This design was run with a modified .lib file in place of the original IHP SG13G2 PDK's. Gate delays, capacitances and power were changed (see the excerpt below), so these are not the results of the original IHP SG13G2. The PDK's .lef, .gds and wire RC files are unchanged.

## src/rtl/uart_transmitter_fpga_status.sv

```systemverilog
// 8N1 UART transmitter fed by a small circular byte FIFO; streams status bytes
// to the host back-to-back with no idle gap while the FIFO holds data.
module uart_transmitter_fpga_status #(
    parameter int unsigned CLKS_PER_BIT = 868,
    parameter int unsigned FIFO_DEPTH   = 4
) (
    input  logic       clk,
    input  logic       rst,
    input  logic [7:0] data_in,
    input  logic       valid,
    output logic       ready,
    output logic       tx,
    output logic       busy
);

    localparam int unsigned PTR_W  = $clog2(FIFO_DEPTH);
    localparam int unsigned CNT_W  = PTR_W + 1;
    localparam int unsigned BAUD_W = $clog2(CLKS_PER_BIT);

    localparam logic [CNT_W-1:0]  CNT_FULL  = CNT_W'(FIFO_DEPTH);
    localparam logic [PTR_W-1:0]  PTR_LAST  = PTR_W'(FIFO_DEPTH - 1);
    localparam logic [BAUD_W-1:0] BAUD_LAST = BAUD_W'(CLKS_PER_BIT - 1);

    typedef enum logic [1:0] {
        ST_IDLE  = 2'd0,
        ST_START = 2'd1,
        ST_DATA  = 2'd2,
        ST_STOP  = 2'd3
    } state_e;

    // FIFO storage and bookkeeping
    logic [7:0]       mem_q [FIFO_DEPTH];
    logic [PTR_W-1:0] wr_ptr_q, wr_ptr_d;
    logic [PTR_W-1:0] rd_ptr_q, rd_ptr_d;
    logic [CNT_W-1:0] count_q, count_d;
    logic             push;
    logic             pop;
    logic [7:0]       head;

    // Serializer
    state_e           state_q, state_d;
    logic [BAUD_W-1:0] baud_q, baud_d;
    logic [2:0]       bit_q, bit_d;
    logic [7:0]       shift_q, shift_d;
    logic             tx_q, tx_d;
    logic             baud_last;
    logic             fifo_nonempty;

    assign ready         = (count_q != CNT_FULL);
    assign push          = valid && ready;
    assign head          = mem_q[rd_ptr_q];
    assign fifo_nonempty = (count_q != '0);
    assign baud_last     = (baud_q == BAUD_LAST);

    assign tx   = tx_q;
    assign busy = (state_q != ST_IDLE) || fifo_nonempty;

    // Pointer and occupancy update; a same-cycle push and pop leaves count alone
    always_comb begin
        wr_ptr_d = wr_ptr_q;
        rd_ptr_d = rd_ptr_q;
        count_d  = count_q;
        if (push) begin
            wr_ptr_d = (wr_ptr_q == PTR_LAST) ? '0 : wr_ptr_q + PTR_W'(1);
        end
        if (pop) begin
            rd_ptr_d = (rd_ptr_q == PTR_LAST) ? '0 : rd_ptr_q + PTR_W'(1);
        end
        case ({push, pop})
            2'b10:   count_d = count_q + CNT_W'(1);
            2'b01:   count_d = count_q - CNT_W'(1);
            default: count_d = count_q;
        endcase
    end

    always_ff @(posedge clk or negedge rst) begin
        if (!rst) begin
            wr_ptr_q <= '0;
            rd_ptr_q <= '0;
            count_q  <= '0;
        end else begin
            wr_ptr_q <= wr_ptr_d;
            rd_ptr_q <= rd_ptr_d;
            count_q  <= count_d;
        end
    end

    // Storage is never read before it is written, so it needs no reset
    always_ff @(posedge clk) begin
        if (push) begin
            mem_q[wr_ptr_q] <= data_in;
        end
    end

    // Frame sequencer; tx is registered from the current state, one cycle behind it
    always_comb begin
        state_d = state_q;
        baud_d  = baud_q;
        bit_d   = bit_q;
        shift_d = shift_q;
        pop     = 1'b0;
        tx_d    = 1'b1;
        case (state_q)
            ST_IDLE: begin
                tx_d = 1'b1;
                if (fifo_nonempty) begin
                    pop     = 1'b1;
                    shift_d = head;
                    bit_d   = '0;
                    baud_d  = '0;
                    state_d = ST_START;
                end
            end
            ST_START: begin
                tx_d = 1'b0;
                if (baud_last) begin
                    baud_d  = '0;
                    state_d = ST_DATA;
                end else begin
                    baud_d = baud_q + BAUD_W'(1);
                end
            end
            ST_DATA: begin
                tx_d = shift_q[0];
                if (baud_last) begin
                    baud_d  = '0;
                    shift_d = {1'b0, shift_q[7:1]};
                    bit_d   = bit_q + 3'd1;
                    if (bit_q == 3'd7) begin
                        state_d = ST_STOP;
                    end
                end else begin
                    baud_d = baud_q + BAUD_W'(1);
                end
            end
            ST_STOP: begin
                tx_d = 1'b1;
                if (baud_last) begin
                    baud_d = '0;
                    if (fifo_nonempty) begin
                        pop     = 1'b1;
                        shift_d = head;
                        bit_d   = '0;
                        state_d = ST_START;
                    end else begin
                        state_d = ST_IDLE;
                    end
                end else begin
                    baud_d = baud_q + BAUD_W'(1);
                end
            end
            default: begin
                state_d = ST_IDLE;
            end
        endcase
    end

    always_ff @(posedge clk or negedge rst) begin
        if (!rst) begin
            state_q <= ST_IDLE;
            baud_q  <= '0;
            bit_q   <= '0;
            shift_q <= '0;
            tx_q    <= 1'b1;
        end else begin
            state_q <= state_d;
            baud_q  <= baud_d;
            bit_q   <= bit_d;
            shift_q <= shift_d;
            tx_q    <= tx_d;
        end
    end

endmodule

```

## config.mk

```make
export PLATFORM = ihp-sg13g2
export DESIGN_NAME = uart_transmitter_fpga_status
export DESIGN_NICKNAME = d
export VERILOG_FILES = /design/src/rtl/uart_transmitter_fpga_status.sv
export SDC_FILE = /design/constraint.sdc
export NUM_CORES = 1
export LEC_CHECK = 0
export BUFFER_PORTS_ARGS = -buffer_cell sg13g2_buf_2
export CAP_MARGIN = 10
export CORE_MARGIN = 22
export CORE_UTILIZATION = 45
export DETAILED_ROUTE_END_ITERATION = 12
export HOLD_SLACK_MARGIN = 0.08
export LIB_FILES = /design/modified/sg13g2_stdcell_typ_1p20V_25C.lib
export PLACE_DENSITY_LB_ADDON = 0.15
export SYNTH_ARGS = -nofsm -noshare
export SYNTH_HDL_FRONTEND = slang
export SYNTH_SLANG_ARGS = --single-unit
export TNS_END_PERCENT = 5
```

## constraint.sdc

```tcl
create_clock -name clk -period 1 [get_ports clk]
set_input_delay 0.2 -clock clk [delete_from_list [all_inputs] [get_ports clk]]
set_output_delay 0.2 -clock clk [all_outputs]
set_load 0.03 [all_outputs]
```

## ihp-sg13g2_excerpts/config.mk

```make
# From ihp-sg13g2/config.mk (excerpt)
# A value set with ?= is a default, which the design's own settings replace.
export DONT_USE_CELLS += \
sg13g2_lgcp_1 \
sg13g2_sighold \
sg13g2_slgcp_1 \
sg13g2_dfrbp_2
export IO_PLACER_V ?= Metal2
export IO_PLACER_H ?= Metal3
export CORE_MARGIN ?= 17.5
export PLACE_DENSITY ?= 0.65
export MIN_ROUTING_LAYER    ?= Metal2
export MAX_ROUTING_LAYER    ?= Metal5
```

## ihp-sg13g2_excerpts/tech.lef

```lef
# From ihp-sg13g2/lef/sg13g2_tech.lef (excerpt)
LAYER Metal2
  TYPE ROUTING ;
  DIRECTION VERTICAL ;
  PITCH 0.48 ;
  WIDTH 0.20 ;
END Metal2
LAYER Metal3
  TYPE ROUTING ;
  DIRECTION HORIZONTAL ;
  PITCH 0.42 ;
  WIDTH 0.20 ;
END Metal3
LAYER Metal4
  TYPE ROUTING ;
  DIRECTION VERTICAL ;
  PITCH 0.48 ;
  WIDTH 0.20 ;
END Metal4
LAYER Metal5
  TYPE ROUTING ;
  DIRECTION HORIZONTAL ;
  PITCH 0.42 ;
  WIDTH 0.20 ;
END Metal5
# From ihp-sg13g2/lef/sg13g2_stdcell.lef (excerpt)
SITE CoreSite
  CLASS CORE ;
  SIZE 0.48 BY 3.78 ;
END CoreSite
```

## ihp-sg13g2_excerpts/setRC.tcl

```tcl
# From ihp-sg13g2/setRC.tcl (excerpt)
# Resistance in kohm and capacitance in pF, per um of wire. Final timing uses extracted values instead.
set_layer_rc -layer Metal2 -resistance 2.53519E-03 -capacitance 1.69121E-04
set_layer_rc -layer Metal3 -resistance 1.54329E-03 -capacitance 1.82832E-04
set_layer_rc -layer Metal4 -resistance 6.31424E-04 -capacitance 1.66454E-04
set_layer_rc -layer Metal5 -resistance 6.84051E-04 -capacitance 8.57431E-05
set_wire_rc -signal -resistance 2.07259E-03 -capacitance 1.73072E-04
set_wire_rc -clock -resistance 2.48603E-03 -capacitance 1.44812E-04
```

## ihp-sg13g2_excerpts/modified/cells.lib

```liberty
/* modified .lib (not the original values) */
/* An excerpt, not the whole library; the values are the modified ones that the flow read. It holds,
   for a selection of cell families, the type with the most total area after synthesis of run 1. It
   also covers part of the worst setup path after synthesis of run 1. Delay tables are given for
   some arcs of that path, cut to the rows and columns near its slews and loads. Where several
   tables fit an arc's edges, the slowest sets its delay; tables that set no delay on this path are
   left out. The other tables are samples, cut to their first index points. Other cells, attributes
   and tables are omitted. */
/* /design/modified/sg13g2_stdcell_typ_1p20V_25C.lib (modified) */
library (sg13g2_stdcell_typ_1p20V_25C) {
  delay_model : table_lookup;
  capacitive_load_unit (1,pf);
  leakage_power_unit : "1pW";
  time_unit : "1ns";
  voltage_unit : "1V";
  input_threshold_pct_fall : 50;
  input_threshold_pct_rise : 50;
  nom_voltage : 1.2;
  output_threshold_pct_fall : 50;
  output_threshold_pct_rise : 50;
  slew_lower_threshold_pct_fall : 20;
  slew_lower_threshold_pct_rise : 20;
  slew_upper_threshold_pct_fall : 80;
  slew_upper_threshold_pct_rise : 80;
  power_lut_template (POWER_7x7ds1) {
    variable_1 : input_transition_time;
    variable_2 : total_output_net_capacitance;
  }
  lu_table_template (TIMING_DELAY_7x7ds1) {
    variable_1 : input_net_transition;
    variable_2 : total_output_net_capacitance;
  }
  power_lut_template (passive_POWER_7x1ds1) {
    variable_1 : input_transition_time;
  }
  cell (sg13g2_a21oi_1) {
    area : 9.072;
    cell_leakage_power : 64.1071;
    pin (Y) {
      direction : "output";
      function : "!((A1*A2)+B1)";
      timing () {
        related_pin : "A1";
        timing_sense : negative_unate;
        timing_type : combinational;
        cell_rise (TIMING_DELAY_7x7ds1) {
          index_1 ("0.0186, 0.0966, 0.174");
          index_2 ("0.001, 0.0234");
          values ( \
            "0.0267388, 0.101861", \
            "0.0414092, 0.120362", \
            "0.0494399, 0.135918" \
          );
        }
      }
    }
    pin (A1) {
      direction : "input";
      capacitance : 0.00325503;
      rise_capacitance : 0.00322479;
      fall_capacitance : 0.00328527;
    }
    pin (A2) {
      direction : "input";
      capacitance : 0.00329345;
      rise_capacitance : 0.00334349;
      fall_capacitance : 0.00324341;
    }
    pin (B1) {
      direction : "input";
      capacitance : 0.00310855;
      rise_capacitance : 0.0031847;
      fall_capacitance : 0.00303241;
    }
  }
  cell (sg13g2_and4_1) {
    area : 14.5152;
    cell_leakage_power : 116.97;
    pin (X) {
      direction : "output";
      function : "(A*B*C*D)";
      timing () {
        related_pin : "C";
        timing_sense : positive_unate;
        timing_type : combinational;
        cell_rise (TIMING_DELAY_7x7ds1) {
          index_1 ("0.0186, 0.0966");
          index_2 ("0.001, 0.0234, 0.039");
          values ( \
            "0.0800494, 0.129146, 0.155767", \
            "0.0967511, 0.146019, 0.172828" \
          );
        }
      }
    }
    pin (A) {
      direction : "input";
      capacitance : 0.00236977;
      rise_capacitance : 0.0023564;
      fall_capacitance : 0.00238314;
    }
    pin (B) {
      direction : "input";
      capacitance : 0.00249579;
      rise_capacitance : 0.00253026;
      fall_capacitance : 0.00246131;
    }
    pin (C) {
      direction : "input";
      capacitance : 0.00249119;
      rise_capacitance : 0.00253497;
      fall_capacitance : 0.00244741;
    }
    pin (D) {
      direction : "input";
      capacitance : 0.00249915;
      rise_capacitance : 0.00255237;
      fall_capacitance : 0.00244592;
    }
  }
  cell (sg13g2_buf_8) {
    area : 23.5872;
    cell_leakage_power : 561.079;
    pin (X) {
      direction : "output";
      function : "A";
      timing () {
        related_pin : "A";
        timing_sense : positive_unate;
        timing_type : combinational;
        cell_rise (TIMING_DELAY_7x7ds1) {
          index_1 ("0.0186, 0.0966");
          index_2 ("0.001, 0.1872");
          values ( \
            "0.0379919, 0.0875235", \
            "0.0637014, 0.114033" \
          );
        }
      }
    }
    pin (A) {
      direction : "input";
      capacitance : 0.00899407;
      rise_capacitance : 0.00914429;
      fall_capacitance : 0.00884386;
    }
  }
  cell (sg13g2_dfrbpq_1) {
    area : 48.9888;
    cell_leakage_power : 357.361;
    pin (Q) {
      direction : "output";
      function : "IQ";
      timing () {
        related_pin : "CLK";
        timing_sense : non_unate;
        timing_type : rising_edge;
        cell_rise (TIMING_DELAY_7x7ds1) {
          index_1 ("0.0186, 0.0966, 0.174");
          index_2 ("0.001, 0.0234, 0.039");
          values ( \
            "0.0984766, 0.13958, 0.166869", \
            "0.122146, 0.163612, 0.190974", \
            "0.138318, 0.179707, 0.207063" \
          );
        }
      }
    }
    pin (CLK) {
      direction : "input";
      capacitance : 0.00368367;
      rise_capacitance : 0.00394924;
      fall_capacitance : 0.00337385;
      internal_power () {
        rise_power (passive_POWER_7x1ds1) {
          index_1 ("0.0186, 0.0966, 0.174");
          values ( \
            "0.019111, 0.0184427, 0.0184883" \
          );
        }
      }
    }
    pin (D) {
      direction : "input";
      capacitance : 0.00188809;
      rise_capacitance : 0.00187467;
      fall_capacitance : 0.00190153;
    }
    pin (RESET_B) {
      direction : "input";
      capacitance : 0.00676526;
      rise_capacitance : 0.00677846;
      fall_capacitance : 0.00675425;
    }
    ff (IQ,IQN) {
      clear : "RESET_B'";
      clocked_on : "CLK";
      next_state : "D";
    }
  }
  cell (sg13g2_inv_1) {
    area : 5.4432;
    cell_leakage_power : 42.2121;
    pin (Y) {
      direction : "output";
      function : "!(A)";
      timing () {
        related_pin : "A";
        timing_sense : negative_unate;
        timing_type : combinational;
        cell_rise (TIMING_DELAY_7x7ds1) {
          index_1 ("0.0186, 0.0966");
          index_2 ("0.001, 0.0234, 0.039");
          values ( \
            "0.0146009, 0.0602768, 0.0909773", \
            "0.0282817, 0.0904391, 0.122363" \
          );
        }
      }
    }
    pin (A) {
      direction : "input";
      capacitance : 0.00298215;
      rise_capacitance : 0.00303597;
      fall_capacitance : 0.00292834;
    }
  }
  cell (sg13g2_mux2_1) {
    area : 18.144;
    cell_leakage_power : 201.998;
    pin (X) {
      direction : "output";
      function : "(!S*A0)+(S*A1)";
      timing () {
        related_pin : "S";
        timing_sense : negative_unate;
        timing_type : combinational;
        when : "(A0 * !A1)";
        cell_fall (TIMING_DELAY_7x7ds1) {
          index_1 ("0.0186, 0.0966");
          index_2 ("0.001, 0.0234");
          values ( \
            "0.0845503, 0.124857", \
            "0.104915, 0.145178" \
          );
        }
      }
      internal_power () {
        related_pin : "S";
        rise_power (POWER_7x7ds1) {
          index_1 ("0.0186, 0.0966");
          index_2 ("0.001, 0.0234, 0.039");
          values ( \
            "0.0162474, 0.0169287, 0.0169779", \
            "0.0160839, 0.0167306, 0.0168352" \
          );
        }
      }
    }
    pin (A0) {
      direction : "input";
      capacitance : 0.00316983;
      rise_capacitance : 0.00321823;
      fall_capacitance : 0.00312141;
    }
    pin (A1) {
      direction : "input";
      capacitance : 0.00328846;
      rise_capacitance : 0.00333667;
      fall_capacitance : 0.00324024;
    }
    pin (S) {
      direction : "input";
      capacitance : 0.00575735;
      rise_capacitance : 0.00581011;
      fall_capacitance : 0.00570459;
    }
  }
  cell (sg13g2_nand2_2) {
    area : 10.8864;
    pin (Y) {
      direction : "output";
      function : "!(A*B)";
      timing () {
        related_pin : "B";
        timing_sense : negative_unate;
        timing_type : combinational;
        cell_rise (TIMING_DELAY_7x7ds1) {
          index_1 ("0.0186, 0.0966, 0.174, 0.3294");
          index_2 ("0.0468, 0.078, 0.1296");
          values ( \
            "0.0641305, 0.0949866, 0.145878", \
            "0.0947878, 0.126586, 0.177617", \
            "0.119313, 0.154503, 0.207395", \
            "0.15784, 0.201754, 0.262917" \
          );
        }
      }
    }
    pin (A) {
      direction : "input";
      capacitance : 0.00754869;
      rise_capacitance : 0.0076737;
      fall_capacitance : 0.00742369;
    }
    pin (B) {
      direction : "input";
      capacitance : 0.00771273;
      rise_capacitance : 0.00803562;
      fall_capacitance : 0.00738983;
    }
  }
  cell (sg13g2_nand3_1) {
    area : 9.072;
    cell_leakage_power : 67.1323;
    pin (Y) {
      direction : "output";
      function : "!(A*B*C)";
    }
    pin (A) {
      direction : "input";
      capacitance : 0.00388769;
      rise_capacitance : 0.00393625;
      fall_capacitance : 0.00383913;
    }
    pin (B) {
      direction : "input";
      capacitance : 0.00406281;
      rise_capacitance : 0.00420513;
      fall_capacitance : 0.00392049;
    }
    pin (C) {
      direction : "input";
      capacitance : 0.00402188;
      rise_capacitance : 0.00418534;
      fall_capacitance : 0.00385842;
    }
  }
  cell (sg13g2_nand4_1) {
    area : 10.8864;
    pin (Y) {
      direction : "output";
      function : "!(A*B*C*D)";
      timing () {
        related_pin : "B";
        timing_sense : negative_unate;
        timing_type : combinational;
        cell_fall (TIMING_DELAY_7x7ds1) {
          index_1 ("0.0186, 0.0966");
          index_2 ("0.001, 0.0234");
          values ( \
            "0.0505685, 0.176931", \
            "0.0689442, 0.19967" \
          );
        }
      }
    }
    pin (A) {
      direction : "input";
      capacitance : 0.00387589;
      rise_capacitance : 0.00391833;
      fall_capacitance : 0.00383343;
    }
    pin (B) {
      direction : "input";
      capacitance : 0.00406396;
      rise_capacitance : 0.00419442;
      fall_capacitance : 0.00393348;
    }
    pin (C) {
      direction : "input";
      capacitance : 0.00408924;
      rise_capacitance : 0.00423687;
      fall_capacitance : 0.00394162;
    }
    pin (D) {
      direction : "input";
      capacitance : 0.00404911;
      rise_capacitance : 0.00421371;
      fall_capacitance : 0.00388452;
    }
  }
  cell (sg13g2_nor2_1) {
    area : 7.2576;
    cell_leakage_power : 39.8033;
    pin (Y) {
      direction : "output";
      function : "!(A+B)";
      timing () {
        related_pin : "A";
        timing_sense : negative_unate;
        timing_type : combinational;
        cell_rise (TIMING_DELAY_7x7ds1) {
          index_1 ("0.0186, 0.0966, 0.174");
          index_2 ("0.001, 0.0234, 0.039");
          values ( \
            "0.0239103, 0.0985627, 0.149737", \
            "0.037398, 0.116303, 0.167649", \
            "0.0447268, 0.131782, 0.183783" \
          );
        }
      }
    }
    pin (A) {
      direction : "input";
      capacitance : 0.00437858;
      rise_capacitance : 0.00433754;
      fall_capacitance : 0.00441962;
    }
    pin (B) {
      direction : "input";
      capacitance : 0.00420345;
      rise_capacitance : 0.00430959;
      fall_capacitance : 0.00409729;
    }
  }
  cell (sg13g2_o21ai_1) {
    area : 9.072;
    cell_leakage_power : 60.7872;
    pin (Y) {
      direction : "output";
      function : "!((A1+A2)*B1)";
      timing () {
        related_pin : "A1";
        timing_sense : negative_unate;
        timing_type : combinational;
        cell_rise (TIMING_DELAY_7x7ds1) {
          index_1 ("0.0186, 0.0966");
          index_2 ("0.001, 0.0234");
          values ( \
            "0.0367628, 0.122995", \
            "0.0524416, 0.140818" \
          );
        }
      }
    }
    pin (A1) {
      direction : "input";
      capacitance : 0.00360756;
      rise_capacitance : 0.00370667;
      fall_capacitance : 0.00350844;
    }
    pin (A2) {
      direction : "input";
      capacitance : 0.00357444;
      rise_capacitance : 0.00377447;
      fall_capacitance : 0.00337442;
    }
    pin (B1) {
      direction : "input";
      capacitance : 0.0034343;
      rise_capacitance : 0.00353059;
      fall_capacitance : 0.00333801;
    }
  }
  cell (sg13g2_or4_1) {
    area : 14.5152;
    cell_leakage_power : 69.501;
    pin (X) {
      direction : "output";
      function : "(A+B+C+D)";
      timing () {
        related_pin : "A";
        timing_sense : positive_unate;
        timing_type : combinational;
        cell_rise (TIMING_DELAY_7x7ds1) {
          index_1 ("0.0186, 0.0966, 0.174");
          index_2 ("0.001, 0.0234, 0.039");
          values ( \
            "0.051338, 0.104265, 0.137846", \
            "0.0840788, 0.13689, 0.170482", \
            "0.106703, 0.160453, 0.193922" \
          );
        }
      }
    }
    pin (A) {
      direction : "input";
      capacitance : 0.00318306;
      rise_capacitance : 0.00319925;
      fall_capacitance : 0.00316686;
    }
    pin (B) {
      direction : "input";
      capacitance : 0.00307149;
      rise_capacitance : 0.00311467;
      fall_capacitance : 0.00302833;
    }
    pin (C) {
      direction : "input";
      capacitance : 0.0030312;
      rise_capacitance : 0.00309391;
      fall_capacitance : 0.00296851;
    }
    pin (D) {
      direction : "input";
      capacitance : 0.00293022;
      rise_capacitance : 0.00305848;
      fall_capacitance : 0.00280195;
    }
  }
  cell (sg13g2_tiehi) {
    area : 7.2576;
    cell_leakage_power : 34.259;
    pin (L_HI) {
      direction : "output";
      function : "1";
    }
  }
  cell (sg13g2_xor2_1) {
    area : 14.5152;
    cell_leakage_power : 151.55;
    pin (X) {
      direction : "output";
      function : "(A^B)";
      timing () {
        related_pin : "A";
        timing_sense : non_unate;
        timing_type : combinational;
        cell_rise (TIMING_DELAY_7x7ds1) {
          index_1 ("0.0186, 0.0966");
          index_2 ("0.001, 0.0234");
          values ( \
            "0.046981, 0.152534", \
            "0.0698717, 0.179014" \
          );
        }
      }
      internal_power () {
        related_pin : "B";
        rise_power (POWER_7x7ds1) {
          index_1 ("0.0186, 0.0966");
          index_2 ("0.001, 0.0234");
          values ( \
            "0.0138783, 0.0130605", \
            "0.0125173, 0.0124089" \
          );
        }
      }
    }
    pin (A) {
      direction : "input";
      capacitance : 0.00746885;
      rise_capacitance : 0.00755775;
      fall_capacitance : 0.00737994;
    }
    pin (B) {
      direction : "input";
      capacitance : 0.00667629;
      rise_capacitance : 0.0067818;
      fall_capacitance : 0.00657079;
    }
  }
}
```

The following results are with the modified .lib, not the original.
# == Yosys cells after proc, flatten, opt, wreduce, memory -nomap -nowiden ==
# Memories as Yosys holds them, arrays and structs flattened.
# Cells that the tools add are included.
# classes
add_sub_neg,6
n_eq_ne,15
muxes,27
reduce_logical,11
# ops
operator,count
two-way mux 8 bit,3
one-hot mux 8 bit (3 select lines),1
two-way mux 10 bit,2
one-hot mux 10 bit (2 select lines),1
two-way mux 2 bit,7
"adder 10 x 1 -> 10 bit, second input constant",1
"equality test 10 bit, second input constant",1
"equality test 2 bit, second input constant",5
"!= test 2 bit, second input constant",5
two-way mux 3 bit,3
one-hot mux 3 bit (3 select lines),1
one-hot mux 2 bit (4 select lines),1
"adder 3 x 1 -> 3 bit, second input constant",2
one-hot mux 3 bit (2 select lines),1
nonzero test 3 bit,2
two-way mux 1 bit,5
AND reduction 5 bit,1
"adder 2 x 1 -> 2 bit, second input constant",2
"equality test 2 x 1 -> 1 bit, second input constant",2
nonzero test 2 bit,2
"equality test 3 bit, second input constant",1
"!= test 3 bit, second input constant",1
one-hot mux 1 bit (3 select lines),1
AND reduction 3 bit,1
7 further kinds,7
# totals
reg_bits,31
ram_bits,32
in_bits,11
word_cells,68
n_memories,1
# mem_list
memory,depth,word_bits,read_ports,rd_clocked_by_memory_dff,wr,line,rtl
mem_q,4,8,1,0,1,32,logic [7:0] mem_q [FIFO_DEPTH];

# == Depth between registers and ports, before layout ==
# Gate-level depths: netlist of run 1.
# depth
depth_word,6
ltp_mapped,8

# == Worst setup path after synthesis of run 1 ==
# OpenSTA, ideal clock, no wires.
# synth_timing
path_kind,reg-to-reg
from,register baud_q[5]
to,register shift_q[0]
t_arrival_ns,0.651
t_required_ns,0.926
setup_slack_ns,0.275
stages_incl_launch_ff,7
path_cell_list,dfrbpq_1 and2_2 and4_1 buf_8 nand4_1 nand2_2 mux2_1
# synth_via
elab_chain_len,3
# synth_lines
item,line,rtl
from (decl),42,"logic [BAUD_W-1:0] baud_q, baud_d;"
from (signal assigned),167,baud_q <= baud_d;
equality test 10 bit *,53,assign baud_last = (baud_q == BAUD_LAST);
!= test 2 bit (no source line),--,
AND reduction 3 bit (no source line) *,--,
to (signal assigned),169,shift_q <= shift_d;
to (decl),44,"logic [7:0] shift_q, shift_d;"
# Mark *: on every way between the ends. The rest lies on a longest branch, timed or not.
# A chain may end at the register's enable or synchronous reset.

# == Worst setup path in the final report of run 1 ==
# layout_timing
from,register count_q[2]
to,output port busy
# layout_via
elab_chain_len,2
# layout_lines
item,line,rtl
from (decl),35,"logic [CNT_W-1:0] count_q, count_d;"
from (signal assigned),84,count_q <= count_d;
nonzero test 3 bit,52,assign fifo_nonempty = (count_q != '0);
logical OR 1 bit,56,assign busy = (state_q != ST_IDLE) || fifo_nonempty;
to (decl),13,output logic busy
# No other way between the ends.

# == The excerpt's cells in the synthesized netlist of run 1 ==
# synth_cells_by_type
cell_type,count,area_um2
dfrbpq_1,63,3086.3
mux2_1,47,852.8
xor2_1,7,101.6
o21ai_1,11,99.8
nor2_1,13,94.3
nand3_1,9,81.6
and4_1,4,58.1
a21oi_1,6,54.4
inv_1,10,54.4
nand4_1,5,54.4
buf_8,2,47.2
nand2_2,4,43.5
or4_1,1,14.5
tiehi,1,7.3
other types (22),66,912.6
total,249,5562.9

# == Slew, load and delay along the worst setup path after synthesis of run 1 ==
# OpenSTA, ideal clock, no wires.
# synth_launch
path_kind,reg-to-reg
launch_clk_at_ns,0.0000
# synth_path_arcs
cell_type,arc,edges,in_slew_ns,fanout,load_cap_pF,cell_delay_ns,t_out_ns
dfrbpq_1,CLK->Q,rise->rise,0.0000,3,0.0140,0.1167,0.1167
and2_2,A->X,rise->rise,0.0423,4,0.0125,0.0665,0.1832
and4_1,C->X,rise->rise,0.0263,1,0.0091,0.0996,0.2828
buf_8,A->X,rise->rise,0.0368,7,0.0275,0.0511,0.3338
nand4_1,B->Y,rise->fall,0.0190,2,0.0112,0.1085,0.4423
nand2_2,B->Y,fall->rise,0.1135,9,0.0503,0.1037,0.5461
mux2_1,S->X,rise->fall,0.0893,1,0.0019,0.1046,0.6507
# synth_path_end
t_arrival_ns,0.6507
t_required_ns,0.9259
setup_slack_ns,0.2752

The following results are with the modified .lib, not the original.
==> results.cfg, run 1 <==
[timing]
hold_viol = 0
drv_fanout = 1
setup_tns_ns = 0
min_period_ns = 0.9243
rsz0062_at_grt = no
worstMarginPinSlew_ns = 0.1973
fmax_ghz = 1.082
slew_headroom_pct = 92.13
setup_violations = 0
fin_crit_sh_pct = 92.43
worst_clock_skew_ns = 0.002513
drv_slew = 0

[critical_path]
crit_path_end_kind = primary output
critPathArrivalTime_ns = 0.72
path_class = register to primary output
required_ns = 0.80
crit_path_start_kind = register
cp_max_fo = 7

[placement]
dp_hpwl_um = 5580
place_area_um2 = 5913
routabilityCongestion = 0.4670
portBuffers = 13

[synth]
synth_seq_cells = 63
ys_warn_count = 1
synth.avg_cell_area_um2 = 22.34
ys_seq_area_share_pct = 55.48
syn-cell-area_um2 = 5563
synth_cells = 249
yosysUniqueCellTypes = 36
ys.flop_type = dfrbpq_1

[clocking]
htreeDepth = 4
cts_tree = built
ctsHoldBuffers = 0
cts_buffer_depth = 2
cts_made_buffers = 17
root_buffer = buf_4
insertion_delay_ns = 0.22
clock-sinks = 63
clkTransAtPathRegs_ns = 0.02

[flow_run]
maxCapViolations = 0

[power_and_ir_drop]
powerDensity_nw_per_um2 = 2171
ir_drop_v = 0.01837
total_leakage_power_nw = 247.9

[floorplan]
tapCellCount = 0
core_um2 = 12150
start_util_pct = 45.77
ios = 14
die_y_um = 155.2
rows = 29
dieArea_um2 = 24080
die_x_um = 155.2

[drt]
vias = 1908
drt_iter0_drc = 73
post_drt_wl_per_cell_um = 24.68
drtPass1Iterations = 4
drc = 0
metal4WireLength_um = 30
dr_wl_metal3_um = 3471
via_per_inst = 6.000
metal2Wirelength_um = 4348
wl_um = 7849
ant_nets = 0

[global_routing]
grt_pass1_wl_um = 12920
antenna_found_initial = 0
grt_remaining_overflow = 0
first_global_vias = 2102
grt_max_degree = 17
grt_usage_pct = 4.928

[finish]
multi_input_area_um2 = 2279
nets = 330
mostFrequentLayoutCells = 63 x dfrbpq_1, 47 x mux2_1, 32 x tiehi, 18 x buf_2, 16 x buf_8
final_common_cell = dfrbpq_1
regArea_um2 = 3086
drive_gt1_share_pct = 15.09
diodes = 0
design_area_um2 = 6323
fillCellCount = 668
syn_to_final_growth_pct = 13.67

[outcome]
status = complete, but fails checks
failed_checks = max-fanout violations

[worst_hold_path]
hp-class = input pin to register
path summary, 6_finish.rpt:
check                                 from           to  slack [ns]  depth (start not counted)
min in group asynchronous              rst  wr_ptr_q[1]        0.13                          1
worst min-delay path            data_in[6]  mem_q[2][6]        0.12                          2
worst max-delay path            count_q[2]         busy        0.08                          4
worst max register to register   baud_q[5]   shift_q[5]        0.17                          6
worst min register to register  shift_q[0]           tx        0.17                          1
max in group asynchronous              rst           tx        0.66                          2
state kept, by name, summed over array words and instances, names as in the netlist:
signal,count
mem_q,32
shift_q,8
wr_ptr_q,2
state_q,2
count_q,3
bit_q,3
baud_q,10
tx,1
rd_ptr_q,2
through the flow:
step / std cells / hold slack (ns) / total power, W / setup WS [ns] / utilization, %
after global placement: 300 / 0.1660 / 0.01166 / 0.1922 / 48.65
final: 318 / 0.1167 / 0.01373 / 0.07572 / 52.02
after global routing: 318 / 0.09506 / 0.01413 / 0.01757 / 52.02
after detailed placement: 300 / 0.1673 / 0.01170 / 0.1680 / 48.65
after CTS: 318 / 0.1005 / 0.01380 / 0.03676 / 51.99
after floorplan: 280 / 0.1556 / 0.01129 / 0.2752 / -
kinds of logic after synthesis:
kind of cell              share of synthesized area, %
muxes                                            20.81
other                                           0.1305
xor gates and xnor gates                         3.392
DFF                                              55.48
buffers and inverters                            3.490
AOI/OAI and AO/OA                                4.207
and+or+nand+nor                                  12.49
metal layers:
metal | up-vias | GRT usage, % | share of wire [%]
Metal5 | - | 0 | 0
Metal4 | 0 | 0 | 0.38
Metal3 | 10 | 7.810 | 44
Metal1 | 1056 | - | -
Metal2 | 842 | 12.46 | 55
power by group:
group / switching, W / internal (W)
clock network: 0.000791 / 0.00129
logic: 0.000769 / 0.00208
registers: 0.000515 / 0.00828
total: 0.00207 / 0.0117
what timing repair did:
item,in CTS,in global routing
gates resized for setup,0,1
setup endpoints to repair,0,1
setup buffers,0,0
synthesized netlist by cell type, types with 2 or more instances:
library cell  number  area share (%)
nor2_1            13             1.7
xor2_1             7             1.8
nand2_1           10             1.3
nand3_1            9             1.5
a21o_1             2            0.46
buf_8              2            0.85
nor4_1             4            0.78
nand4_1            5            0.98
and2_1             6            0.98
nor3_2             3            0.88
nor2b_1            2            0.33
xnor2_1            6             1.6
nand2_2            4            0.78
a21oi_1            6            0.98
buf_1              4            0.52
nor3_1             5            0.82
a221oi_1           2            0.52
o21ai_1           11             1.8
dfrbpq_1          63              55
and4_1             4             1.0
mux4_1             8             5.5
inv_1             10            0.98
buf_2              3            0.49
mux2_1            47              15
buf_4              2            0.52
critical path: stages, from the launching register on:
cell and delay [ns]:
dfrbpq_1 0.15, nor3_1 0.11, and2_1 0.12, inv_2 0.05
buf_2 0.08
layout make-up:
type	count	area share, %
clock buffers	18	6.428
tie cells	32	3.673
inverters	11	0.9756
repair buffers	31	4.075
multi-input cells	163	36.04
flip-flops and latches	63	48.81
(Power assumes the default switching activity.)
==> run 2, diff against run 1 <==
REMOVE_ABC_BUFFERS = 1   (was not set)
The following results are with the modified .lib, not the original.
==> run 2 against run 1 <==
The run still ends with max-fanout violations unresolved. Via count increased by 4.2%. Largest power group unchanged. Sequential cell count unchanged. Critical path type unchanged. Sequential power increased by 0.6%. Sequential share of layout area decreased by 0.098 points. Total power about the same. Global-route usage decreased by 0.071 points. Fmax increased by 2.9%. Die area unchanged. Combinational power about the same.
==> results.cfg, run 2 (same netlist as run 1, synthesis figures left out) <==
[outcome]
status = complete, but fails checks
failed_checks = max-fanout violations

[floorplan]
rows = 29
core_um2 = 12150
ios = 14
die_x_um = 155.2
die_y_um = 155.2
dieArea_um2 = 24080
tapCellCount = 0
start_util_pct = 45.77

[critical_path]
crit_start = count_q[0]
crit_path_start_kind = register
cp_max_fo = 7
crit-reg2reg-capture = shift_q[5]
reg2reg_from = baud_q[5]
regToRegSetupSlack_ns = 0.18
required_ns = 0.80
path_class = register to primary output
ff2ff_path_depth = 6
crit_path_end_kind = primary output
cp-endpoint = busy
critPathArrivalTime_ns = 0.70

[timing]
drv_fanout = 1
setup_violations = 0
rsz0062_at_grt = no
worstMarginPinSlew_ns = 0.1964
setup_tns_ns = 0
min_period_ns = 0.8980
fin_hold_ws_ns = 0.1196
slew_headroom_pct = 92.17
timing.final.ws_setup_ns = 0.1020
fin_crit_sh_pct = 89.80
fmax_ghz = 1.114
hold_viol = 0
worst_clock_skew_ns = 0.002496
drv_slew = 0

[drt]
drtPass1Iterations = 4
drt_iter0_drc = 97
drc = 0
post_drt_wl_per_cell_um = 24.79
ant_nets = 0
wl_um = 7883
via_per_inst = 6.255
vias = 1989

[clocking]
htreeDepth = 4
clkTransAtPathRegs_ns = 0.02
cts_tree = built
cts_buffer_depth = 2
cts_made_buffers = 17
clock-sinks = 63
root_buffer = buf_4
cts_setup_buffers = 0
insertion_delay_ns = 0.22

[placement]
routabilityCongestion = 0.4718
portBuffers = 13
place_inst = 300
place_area_um2 = 5919
place_ws_ns = 0.1726
dp_hpwl_um = 5758

[finish]
top_regs = mem_q: 32 flops, baud_q: 10 flops, shift_q: 8 flops
largest_reg_flops = 32
largest_register = mem_q
design_area_um2 = 6336
final_common_cell = dfrbpq_1
stdcell_count = 318
drive_gt1_share_pct = 15.41
nets = 330
diodes = 0
syn_to_final_growth_pct = 13.89
mostFrequentLayoutCells = 63 x dfrbpq_1, 47 x mux2_1, 32 x tiehi, 17 x buf_2, 16 x buf_8

[global_routing]
antenna_found_initial = 0
first_global_vias = 2083
grt_pass1_wl_um = 12790
grt_remaining_overflow = 0
grt_max_degree = 17
grt_usage_pct = 4.857

[power_and_ir_drop]
seqPwrFrac_pct = 64.3
switching_share_pct = 15.14
intPower_w = 0.01166
power.clock.fraction_pct = 15.0
ir_drop_v = 0.01509
p_switching_w = 0.002080
powerDensity_nw_per_um2 = 2168
total_leakage_power_nw = 247.8
comb_power_share_pct = 20.7

[flow_run]
maxCapViolations = 0

[worst_hold_path]
hp-class = input pin to register
==> run 2: cell types whose count changed in the layout (fill, tap and decap cells not counted) <==
cell	before	now
nor3_2	3	4
buf_4	2	3
nor3_1	5	4
buf_2	18	17
==> run 2: how the worst min path moves through the flow <==
stage / cells past startpoint / end / slack [ns] / start
final: 2 / mem_q[2][1] / 0.12 / data_in[1]
after global routing: 2 / mem_q[3][2] / 0.1 / data_in[2]
after global placement: 1 / tx / 0.17 / shift_q[0]
after detailed placement: 1 / tx / 0.17 / shift_q[0]
after floorplan: 1 / tx / 0.16 / shift_q[0]
after CTS: 2 / mem_q[2][6] / 0.11 / data_in[6]
==> run 2: power groups by stage <==
stage,registers (W),clock network [W],logic (W)
after floorplan,0.00877,0,0.00244
after global placement,0.00886,0,0.00282
after detailed placement,0.00888,0,0.00284
after CTS,0.00884,0.00210,0.00285
after global routing,0.00892,0.00220,0.00301
final,0.00884,0.00206,0.00284
==> run 2: repair_timing <==
action / in CTS / in global routing
endpoints found under the setup margin: 0 / 1
resized for setup: 0 / 2
hold buffers: 0 / 0
==> run 2: critical path: stages, from the launching register on <==
cell	delay (ns)
dfrbpq_1	0.15
nor3_2	0.09
and2_1	0.11
inv_2	0.05
buf_2	0.08
==> run 2: final cells by class <==
| cell class | instances | area (um^2) |
|---|---|---|
| fillers | 664 | 5819 |
| flip-flops and latches | 63 | 3086 |
| multi-input cells | 163 | 2286 |
| clock buffers | 18 | 406.4 |
| repair buffers | 31 | 263.1 |
| tie cells | 32 | 232.2 |
| inverters | 11 | 61.69 |
==> run 2: metal layers <==
| metal | up-vias | GRT usage, % | part of all wire (%) | routed length [um] |
|---|---|---|---|---|
| Metal5 | - | 0 | 0 | 0 |
| Metal3 | 17 | 7.650 | 43 | 3395 |
| Metal2 | 915 | 12.34 | 56 | 4441 |
| Metal1 | 1057 | - | - | - |
| Metal4 | 0 | 0 | 0.58 | 46 |
==> run 2: per-stage QoR <==
step	utilization [%]	power, W
6_report	52.13	0.01374
2_1_floorplan	-	0.01121
3_5_place_dp	48.69	0.01172
3_3_place_gp	48.69	0.01168
4_1_cts	52.04	0.01380
5_1_grt	52.13	0.01413
